**src/rtl/maxnet_sequencer.sv**
```systemverilog
// Maxnet winner-take-all sequencer: loads N activations from a combinational-read
// memory, iterates lateral inhibition until one/zero survivors or the limit, reports.
module maxnet_sequencer #(
  parameter int N         = 4,
  parameter int DW        = 4,
  parameter int FRAC      = 4,
  parameter int EPS_SHIFT = 3,
  parameter int MAX_ITER  = 15
) (
  input  logic                          clk,
  input  logic                          rst,
  input  logic                          start,
  output logic [$clog2(N)-1:0]          mem_addr,
  input  logic [DW-1:0]                 mem_data,
  output logic                          busy,
  output logic                          done,
  output logic                          winner_valid,
  output logic                          timeout,
  output logic [$clog2(N)-1:0]          winner_idx,
  output logic [DW+FRAC-1:0]            winner_act,
  output logic [$clog2(MAX_ITER+1)-1:0] iter_count
);

  localparam int AW   = DW + FRAC;
  localparam int IW   = $clog2(N);
  localparam int CW   = $clog2(MAX_ITER + 1);
  localparam int SW   = AW + $clog2(N);
  localparam int NZW  = $clog2(N + 1);

  typedef enum logic [2:0] {
    S_IDLE  = 3'd0,
    S_LOAD  = 3'd1,
    S_CHECK = 3'd2,
    S_ITER  = 3'd3,
    S_DONE  = 3'd4
  } state_t;

  state_t          state_q, state_d;
  logic [IW-1:0]   load_idx_q, load_idx_d;
  logic [AW-1:0]   act_q [N];
  logic [AW-1:0]   act_d [N];
  logic [CW-1:0]   iter_q, iter_d;
  logic            busy_q, busy_d;
  logic            done_q, done_d;
  logic            wvalid_q, wvalid_d;
  logic            tmo_q, tmo_d;
  logic [IW-1:0]   widx_q, widx_d;
  logic [AW-1:0]   wact_q, wact_d;

  logic [SW-1:0]   sum_s;
  logic [NZW-1:0]  nz_cnt_s;
  logic [IW-1:0]   nz_idx_s;
  logic [SW-1:0]   inh_s [N];
  logic [AW-1:0]   upd_s [N];

  // Population statistics: total activation, survivor count, last survivor index.
  always_comb begin
    sum_s    = '0;
    nz_cnt_s = '0;
    nz_idx_s = '0;
    for (int i = 0; i < N; i++) begin
      sum_s = sum_s + SW'(act_q[i]);
      if (act_q[i] != '0) begin
        nz_cnt_s = nz_cnt_s + NZW'(1);
        nz_idx_s = IW'(i);
      end else begin
        nz_cnt_s = nz_cnt_s;
      end
    end
  end

  // One inhibition step per neuron; the compare guarantees the ReLU floor never wraps.
  always_comb begin
    for (int i = 0; i < N; i++) begin
      inh_s[i] = (sum_s - SW'(act_q[i])) >> EPS_SHIFT;
      if (inh_s[i] >= SW'(act_q[i])) begin
        upd_s[i] = '0;
      end else begin
        upd_s[i] = act_q[i] - inh_s[i][AW-1:0];
      end
    end
  end

  // Next-state and datapath control.
  always_comb begin
    state_d    = state_q;
    load_idx_d = load_idx_q;
    iter_d     = iter_q;
    wvalid_d   = wvalid_q;
    tmo_d      = tmo_q;
    widx_d     = widx_q;
    wact_d     = wact_q;
    for (int i = 0; i < N; i++) begin
      act_d[i] = act_q[i];
    end

    case (state_q)
      S_IDLE: begin
        if (start) begin
          state_d    = S_LOAD;
          load_idx_d = '0;
          iter_d     = '0;
          wvalid_d   = 1'b0;
          tmo_d      = 1'b0;
          widx_d     = '0;
          wact_d     = '0;
        end else begin
          state_d = S_IDLE;
        end
      end
      S_LOAD: begin
        act_d[load_idx_q] = {mem_data, {FRAC{1'b0}}};
        if (load_idx_q == IW'(N - 1)) begin
          // Return the address to 0 so mem_addr idles at 0 outside LOAD.
          load_idx_d = '0;
          state_d    = S_CHECK;
        end else begin
          load_idx_d = load_idx_q + IW'(1);
        end
      end
      S_CHECK: begin
        if (nz_cnt_s == NZW'(1)) begin
          state_d  = S_DONE;
          wvalid_d = 1'b1;
          tmo_d    = 1'b0;
          widx_d   = nz_idx_s;
          wact_d   = act_q[nz_idx_s];
        end else if (nz_cnt_s == NZW'(0)) begin
          state_d  = S_DONE;
          wvalid_d = 1'b0;
          tmo_d    = 1'b0;
          widx_d   = '0;
          wact_d   = '0;
        end else if (iter_q == CW'(MAX_ITER)) begin
          state_d  = S_DONE;
          wvalid_d = 1'b0;
          tmo_d    = 1'b1;
          widx_d   = '0;
          wact_d   = '0;
        end else begin
          state_d = S_ITER;
        end
      end
      S_ITER: begin
        for (int i = 0; i < N; i++) begin
          act_d[i] = upd_s[i];
        end
        iter_d  = iter_q + CW'(1);
        state_d = S_CHECK;
      end
      S_DONE: begin
        state_d = S_IDLE;
      end
      default: begin
        state_d = S_IDLE;
      end
    endcase

    busy_d = (state_d != S_IDLE);
    done_d = (state_d == S_DONE);
  end

  // State and result registers with asynchronous reset.
  always_ff @(posedge clk or posedge rst) begin
    if (rst) begin
      state_q    <= S_IDLE;
      load_idx_q <= '0;
      iter_q     <= '0;
      busy_q     <= 1'b0;
      done_q     <= 1'b0;
      wvalid_q   <= 1'b0;
      tmo_q      <= 1'b0;
      widx_q     <= '0;
      wact_q     <= '0;
      for (int i = 0; i < N; i++) begin
        act_q[i] <= '0;
      end
    end else begin
      state_q    <= state_d;
      load_idx_q <= load_idx_d;
      iter_q     <= iter_d;
      busy_q     <= busy_d;
      done_q     <= done_d;
      wvalid_q   <= wvalid_d;
      tmo_q      <= tmo_d;
      widx_q     <= widx_d;
      wact_q     <= wact_d;
      for (int i = 0; i < N; i++) begin
        act_q[i] <= act_d[i];
      end
    end
  end

  assign mem_addr     = load_idx_q;
  assign busy         = busy_q;
  assign done         = done_q;
  assign winner_valid = wvalid_q;
  assign timeout      = tmo_q;
  assign winner_idx   = widx_q;
  assign winner_act   = wact_q;
  assign iter_count   = iter_q;

endmodule

```
**config.mk**
```make
export PLATFORM = ihp-sg13g2
export DESIGN_NAME = maxnet_sequencer
export DESIGN_NICKNAME = d
export VERILOG_FILES = /design/src/rtl/maxnet_sequencer.sv
export SDC_FILE = /design/constraint.sdc
export NUM_CORES = 1
export LEC_CHECK = 0
export BUFFER_PORTS_ARGS = -buffer_cell sg13g2_buf_2
export CAP_MARGIN = 20
export CORE_MARGIN = 35
export CORE_UTILIZATION = 40
export CTS_BUF_LIST = sg13g2_buf_8
export DETAILED_ROUTE_END_ITERATION = 12
export SLEW_MARGIN = 20
export SYNTH_ARGS = -nofsm -noshare
export SYNTH_HDL_FRONTEND = slang
export SYNTH_SLANG_ARGS = --single-unit
export TNS_END_PERCENT = 20
```
**constraint.sdc**
```tcl
create_clock -name clk -period 4.05 [get_ports clk]
set_clock_uncertainty 0.15 [all_clocks]
set_input_delay 0.2025 -clock clk [delete_from_list [all_inputs] [get_ports clk]]
set_output_delay 0.2025 -clock clk [all_outputs]
set_load 0.05 [all_outputs]
```
==> key figures, run 1 <==
Finish
  • Fillers: approximately 2,400
  • Area growth, synth to finish: 3.524%
  • Share of layout cells above drive strength 1: between 5 and 6%
  • N_diodes: 0
  • Layout Utilization: 42.20%
  • NumNets Final: 1,355

Global route
  • First-pass GRT wire length: between 50 and 60 mm
  • GRT Util Overall: roughly 7%
  • Vias in the first global route: between 8,000 and 9,000
  • Initial antenna violation count: 0
  • Grt total ovfl: 0
  • Pin count of the biggest net entering global routing: 9

STA
  • Final hold vios: 0
  • Min cycle time layout: about 3.8 ns
  • Setup violators final: 0
  • Final period utilization: 94.55%
  • Worst-Margin Slew: roughly 0.52 ns
  • Final Max Tran Viols: 0
  • RSZ-0062 raised after global routing: true
  • Slew headroom: approximately 79%
  • Max-fanout violation count: 0
  • F_max: between 200 and 300 MHz

Detailed routing
  • Drt first pass iters: 5
  • Initial drt markers: 812
  • Via density: slightly above 7
  • # DRC: 0
  • Final ANT Viol Nets: 0
  • Final WL: roughly 37 mm
  • WL per Instance: 27.42 um
  • Via Count: roughly 9,600

Setup path
  • Setup crit end: act_q[7]
  • Crit path launch type: flip-flop
  • Cell family with most CP delay: compound AO/OA/AOI/OAI gates
  • Reg2Reg Launch Point: act_q[18]
  • CP arrival: 3.74 ns
  • Max stage delay cell, worst path: nand4_1
  • Most frequent CP cell: o21ai_1
  • Critical-path cell list: buf_1, nand2_1, nand3_1, nand3_1, a21o_1, a221oi_1, o21ai_1, buf_1, buf_1, a21o_1, and2_1, a221oi_1, nand4_1, a22oi_1, o21ai_1, o21ai_1, o21ai_1, nand4_1, nand3_1, o21ai_1, o21ai_1
  • R2R depth: 21
  • CP Buf/Inv Count: 3
  • Largest stage delay, worst path: around 0.3 ns
  • Endpoint class of the critical path: flip-flop
  • WP data required: just under 4 ns
  • Worst-path fanout max: 8
  • Crit path kind: flip-flop to flip-flop
  • CP Depth: 21
  • R2R Setup Slk: roughly 0.22 ns
  • Critical path origin: act_q[18]
  • Reg2reg end: act_q[7]

Floorplan
  • Core area: approximately 36,000 um^2
  • FP Rows: 50
  • Die X: 262.5 um
  • # Taps: 0
  • Die ar.: around 70,000 um^2
  • Starting Density: around two fifths
  • I/O Pins: 27
  • Chip Height: ~260 um

CTS
  • Clock-pin slew on the worst setup and hold paths: 0.04 ns
  • Worst-Skew Late Latency: around 0.19 ns
  • Clock sink count: 54
  • CTS Buffer Depth: 2
  • CTS tree: done
  • Post-CTS Hold Fix Bufs: 0
  • CTS Buf Count: 9
  • CTS H-tree lvls: 3
  • CTS Root Cell: buf_8

Placement
  • Dpl hpwl: slightly below 30 mm
  • Gpl congestion: between 0.4 and 0.5
  • Port buffer count: 26

Hold path
  • Hold Path Class: primary input to flip-flop
  • Hold path startpoint: start

Synth
  • Ys Warns: 1
  • Syn Nets: roughly 1,300
  • Cell variety after synth: 35
  • Part of the Yosys area used for sequential elements: roughly 18%
  • Post-Syn Instances: roughly 1,300
  • Syn Area/Cell: ~12 um^2
  • Top_reg_cell synth: dfrbpq_1
  • Seq cells post-synth: 54
  • Cell area after synthesis: between 10,000 and 15,000 um^2

Run
  • MaxCap Viol Count: 0

Status
  • Status: completed
-- worst min-delay path: stages --
cell	delay, ns
buf_2	0.07
nor3_1	0.04
nor2_1	0.05
-- final cells by class --
| type | instances | area (um^2) | share of cell area (%) |
|---|---|---|---|
| Multi-Input combinational cell | 1051 | 10740 | 69.97 |
| Clock buffer | 9 | 212.3 | 1.383 |
| Sequential cell | 54 | 2645 | 17.23 |
| Inverter | 50 | 272.2 | 1.773 |
| Timing Repair Buffer | 182 | 1470 | 9.573 |
| Clock inverter | 2 | 10.89 | 0.07091 |
-- state kept, by name, summed over array words and instances (netlist names), 2 cells and up --
signal	flops
act_q	32
winner_idx	2
winner_act	8
mem_addr	2
iter_count	4
state_q	2
-- routing by layer --
layer | part of all wire, % | routed length (um) | GRT usage (%)
Metal3 | 44 | 16290 | 11.06
Metal5 | 0.12 | 46 | 0.02988
Metal4 | 6.8 | 2503 | 0.09857
Metal2 | 49 | 18130 | 16.79
-- kinds of logic (layout without fill, tap and decap cells) --
family          after synthesis  count (layout)  share of synthesized area, %
compound gates              393             393                         27.28
flops                        54              54                         17.84
simple gates                547             547                         33.85
mux                          15              15                         1.835
xor+xnor                     96              96                         9.398
buf+inv                     180             243                         9.802
-- cells in the mapped netlist (all sizes together) (29+ instances only) --
master  count  area, um^2
o21ai     142        1288
buf       130        1181
a21oi     125        1167
nand2     115       841.9
nor2      115       852.8
xnor2      79        1147
nand3      64       580.6
dfrbpq     54        2645
a21o       51       647.7
inv        50       272.2
nor3       41       379.2
a22oi      40       433.9
a221oi     35       508.0
nor4       30       381.0
and2       29       263.1
nand4      29       315.7
-- stage by stage --
step	hold WS (ns)	cell area, um^2	setup slack (ns)	std cells	TNS (ns)
3_3_place_gp	0.1265	14810	0.1504	1304	0
6_report	0.08894	15350	0.2207	1348	0
2_1_floorplan	0.1748	14830	0.7724	1285	0
5_1_grt	0.06016	15350	-0.03611	1348	-0.1179
4_1_cts	0.06068	15040	0.01739	1315	0
3_5_place_dp	0.1313	14810	0.03661	1304	0
-- repair_timing --
| item | CTS | global route |
|---|---|---|
| resized for setup | 0 | 2 |
| setup buffers | 0 | 33 |
| endpoints found under the setup margin | 0 | 31 |
-- cell usage in the layout (no fill, tap or decap), drive strengths merged --
cell / Yosys / routed
buf: 130 / 191
o21ai: 142 / 142
a21oi: 125 / 125
nand2: 115 / 115
nor2: 115 / 115
xnor2: 79 / 79
nand3: 64 / 64
dfrbpq: 54 / 54
inv: 50 / 52
a21o: 51 / 51
nor3: 41 / 41
a22oi: 40 / 40
a221oi: 35 / 35
nor4: 30 / 30
nand4: 29 / 29
and2: 29 / 29
nand2b: 24 / 24
or2: 19 / 19
or3: 18 / 18
and3: 17 / 17
xor2: 17 / 17
mux2: 15 / 15
nor2b: 14 / 14
nand3b: 12 / 12
and4: 10 / 10
or4: 10 / 10
-- worst min-delay path by stage --
stage                         end  cells after the start
after CTS                    busy                      3
after detailed placement  timeout                      2
after global placement    timeout                      2
after global routing         busy                      3
after floorplan              busy                      2
final                        busy                      3
Power of run 1 is left out: the tool's default activity adds up to more than one toggle a clock period on the data nets, which glitch-free logic cannot reach.
==> inputs of run 2 (changes only) <==
--- a/config.mk
+++ b/config.mk
@@ -9,7 +9,7 @@
 export CAP_MARGIN = 20
 export CORE_MARGIN = 35
 export CORE_UTILIZATION = 40
-export CTS_BUF_LIST = sg13g2_buf_8
+export CTS_BUF_LIST = sg13g2_buf_16
 export DETAILED_ROUTE_END_ITERATION = 12
 export SLEW_MARGIN = 20
 export SYNTH_ARGS = -nofsm -noshare
==> run 2 against run 1 <==
Clock-buffer cell count is the same. Non-clock buffer count fell by 7. Critical path depth shrank 1. Die area stayed put. Routed wire length up 0.13%.
==> key figures, run 2 (synthesized netlist as in run 1, its figures left out) <==
STA
  • Final period utilization: 94.17% (-0.38 points)
  • Min cycle time layout: 3.814 ns (-0.01538 ns)
  • Final hold vios: 0 (unchanged)
  • F_max: 262.2 MHz (+0.40%)
  • Final Max Tran Viols: 0 (unchanged)
  • RSZ-0062 raised after global routing: true
  • Slew headroom: 79.53% (+0.31 points)
  • Worst-Margin Slew: 0.5131 ns (-0.007769 ns)
  • Setup violators final: 0 (unchanged)
  • Max-fanout violation count: 0 (unchanged)
  • Setup_tns: 0 ns (unchanged)

CTS
  • CTS Buffer Depth: 2 (unchanged)
  • CTS tree: done
  • Worst-Skew Late Latency: 0.17 ns (-0.02 ns)
  • CTS H-tree lvls: 3 (unchanged)
  • Post-CTS Hold Fix Bufs: 0 (unchanged)
  • Clock-pin slew on the worst setup and hold paths: 0.03 ns (about the same)
  • Clock sink count: 54 (unchanged)
  • CTS Buf Count: 9 (unchanged)
  • CTS Root Cell: buf_16

Finish
  • Layout Utilization: 42.54% (+0.34 points)
  • Share of layout cells above drive strength 1: 5.369% (-0.12 points)
  • N_diodes: 0 (unchanged)
  • Max reg flops: 32 (unchanged)
  • Area growth, synth to finish: 4.356%
  • Most common cell after layout, fill and taps aside: o21ai_1
  • Fillers: 2,381 (-0.17%)
  • Most frequent cells in the layout: o21ai_1, buf_1, a21oi_1, nand2_1, nor2_1
  • Final instance area: 15,480 um^2 (+0.80%)
  • NumNets Final: 1,348 (-0.52%)
  • Reg with most FFs: act_q

Placement
  • Port buffer count: 26 (unchanged)
  • Dpl hpwl: 29.76 mm (unchanged)
  • Gpl congestion: 0.4980 (unchanged)
  • Post-Place Cell Area: 14,810 um^2 (unchanged)

Setup path
  • Most frequent CP cell: o21ai_1
  • Largest stage delay, worst path: 0.30 ns (about the same)
  • Crit path launch type: flip-flop
  • WP data required: 3.93 ns (-0.03 ns)
  • R2R depth: 20 (-4.8%)
  • Worst-path fanout max: 8 (unchanged)
  • Max stage delay cell, worst path: nand4_1
  • Setup crit end: act_q[7]
  • Endpoint class of the critical path: flip-flop
  • CP arrival: 3.70 ns (-0.04 ns)
  • Reg2reg end: act_q[7]
  • R2R Setup Slk: 0.24 ns (+0.02 ns)
  • Crit path kind: flip-flop to flip-flop
  • Critical-path cell list: buf_1, xor2_1, xnor2_1, xnor2_1, buf_1, or2_1, or3_1, a21o_1, a21oi_1, o21ai_1, a221oi_1, nand4_1, a22oi_1, o21ai_1, o21ai_1, o21ai_1, nand4_1, nand3_1, o21ai_1, o21ai_1
  • Critical path origin: act_q[9]
  • Reg2Reg Launch Point: act_q[9]

Floorplan
  • FP Rows: 50 (unchanged)
  • Die ar.: 68,930 um^2 (unchanged)
  • Die X: 262.5 um (unchanged)
  • Starting Density: 40.76% (unchanged)
  • Core area: 36,380 um^2 (unchanged)
  • # Taps: 0 (unchanged)
  • I/O Pins: 27 (unchanged)
  • Chip Height: 262.5 um (unchanged)

Global route
  • Initial antenna violation count: 0 (unchanged)
  • GRT Util Overall: 6.889% (+0.033 points)
  • Vias in the first global route: 9,012 (+0.31%)
  • Grt total ovfl: 0 (unchanged)
  • Pin count of the biggest net entering global routing: 9 (unchanged)
  • First-pass GRT wire length: 57.25 mm (+0.28%)

Detailed routing
  • WL Metal4: 2.703 mm (+8.0%)
  • Via density: 7.166 (+0.91%)
  • Wl on Metal2: 17.93 mm (-1.1%)
  • Drt first pass iters: 5 (unchanged)
  • Metal3 wire length: 16.31 mm (+0.12%)
  • Via Count: 9,610 (+0.39%)
  • Final WL: 37.02 mm (+0.13%)
  • Final ANT Viol Nets: 0 (unchanged)
  • Initial drt markers: 710 (-13%)
  • # DRC: 0 (unchanged)
  • WL per Instance: 27.60 um (+0.66%)

Status
  • Status: completed

Run
  • MaxCap Viol Count: 0 (unchanged)

Hold path
  • Hold Path Class: primary input to flip-flop
==> run 2: changes by cell type in the layout (fill, tap and decap cells not counted), sizes merged <==
cell,previous run,this run
buf,191,184
==> run 2: critical path, delay by kind of cell, from the launching register on <==
| family | cells | cell delay, ns |
|---|---|---|
| flops | 1 | 0.27 |
| xor+xnor | 3 | 0.58 |
| compound gates | 10 | 1.59 |
| simple gates | 5 | 0.80 |
| buf+inv | 2 | 0.29 |
==> run 2: area by class of cell <==
type / instances / area [um^2] / share of cell area, %
Timing Repair Buffer: 175 / 1393 / 9.005
Inverter: 50 / 272.2 / 1.759
Multi-Input combinational cell: 1051 / 10740 / 69.43
Sequential cell: 54 / 2645 / 17.09
Clock inverter: 2 / 10.89 / 0.07035
Clock buffer: 9 / 408.2 / 2.638
==> run 2: worst min path at each step <==
stage | startpoint | to | slack [ns] | cells past startpoint
2_1_floorplan | start | busy | 0.17 | 2
3_3_place_gp | timeout | timeout | 0.13 | 2
3_5_place_dp | timeout | timeout | 0.13 | 2
4_1_cts | start | busy | 0.08 | 3
5_1_grt | start | busy | 0.09 | 3
6_report | start | busy | 0.11 | 3
==> run 2: metrics by stage <==
stage / worst slack (ns) / cells / hold slack [ns]
floorplan: 0.7724 / 1285 / 0.1748
global placement: 0.1504 / 1304 / 0.1265
detailed placement: 0.03661 / 1304 / 0.1313
CTS: 0.01705 / 1315 / 0.07960
global route: -0.04034 / 1341 / 0.09279
finish: 0.2361 / 1341 / 0.1061
==> run 2: timing repair <==
item	CTS	global route
setup endpoints to repair	0	31
resized for setup	0	4
setup buffers	0	26
==> run 2: routing by layer <==
metal / vias to the layer above / global-route usage, % / part of all wire (%)
Metal1: 4696 / - / -
Metal2: 4479 / 16.58 / 48
Metal3: 426 / 11.09 / 44
Metal4: 9 / 0.4189 / 7.3
Metal5: - / 0.02988 / 0.19
Power of run 2 is left out for the same reason.
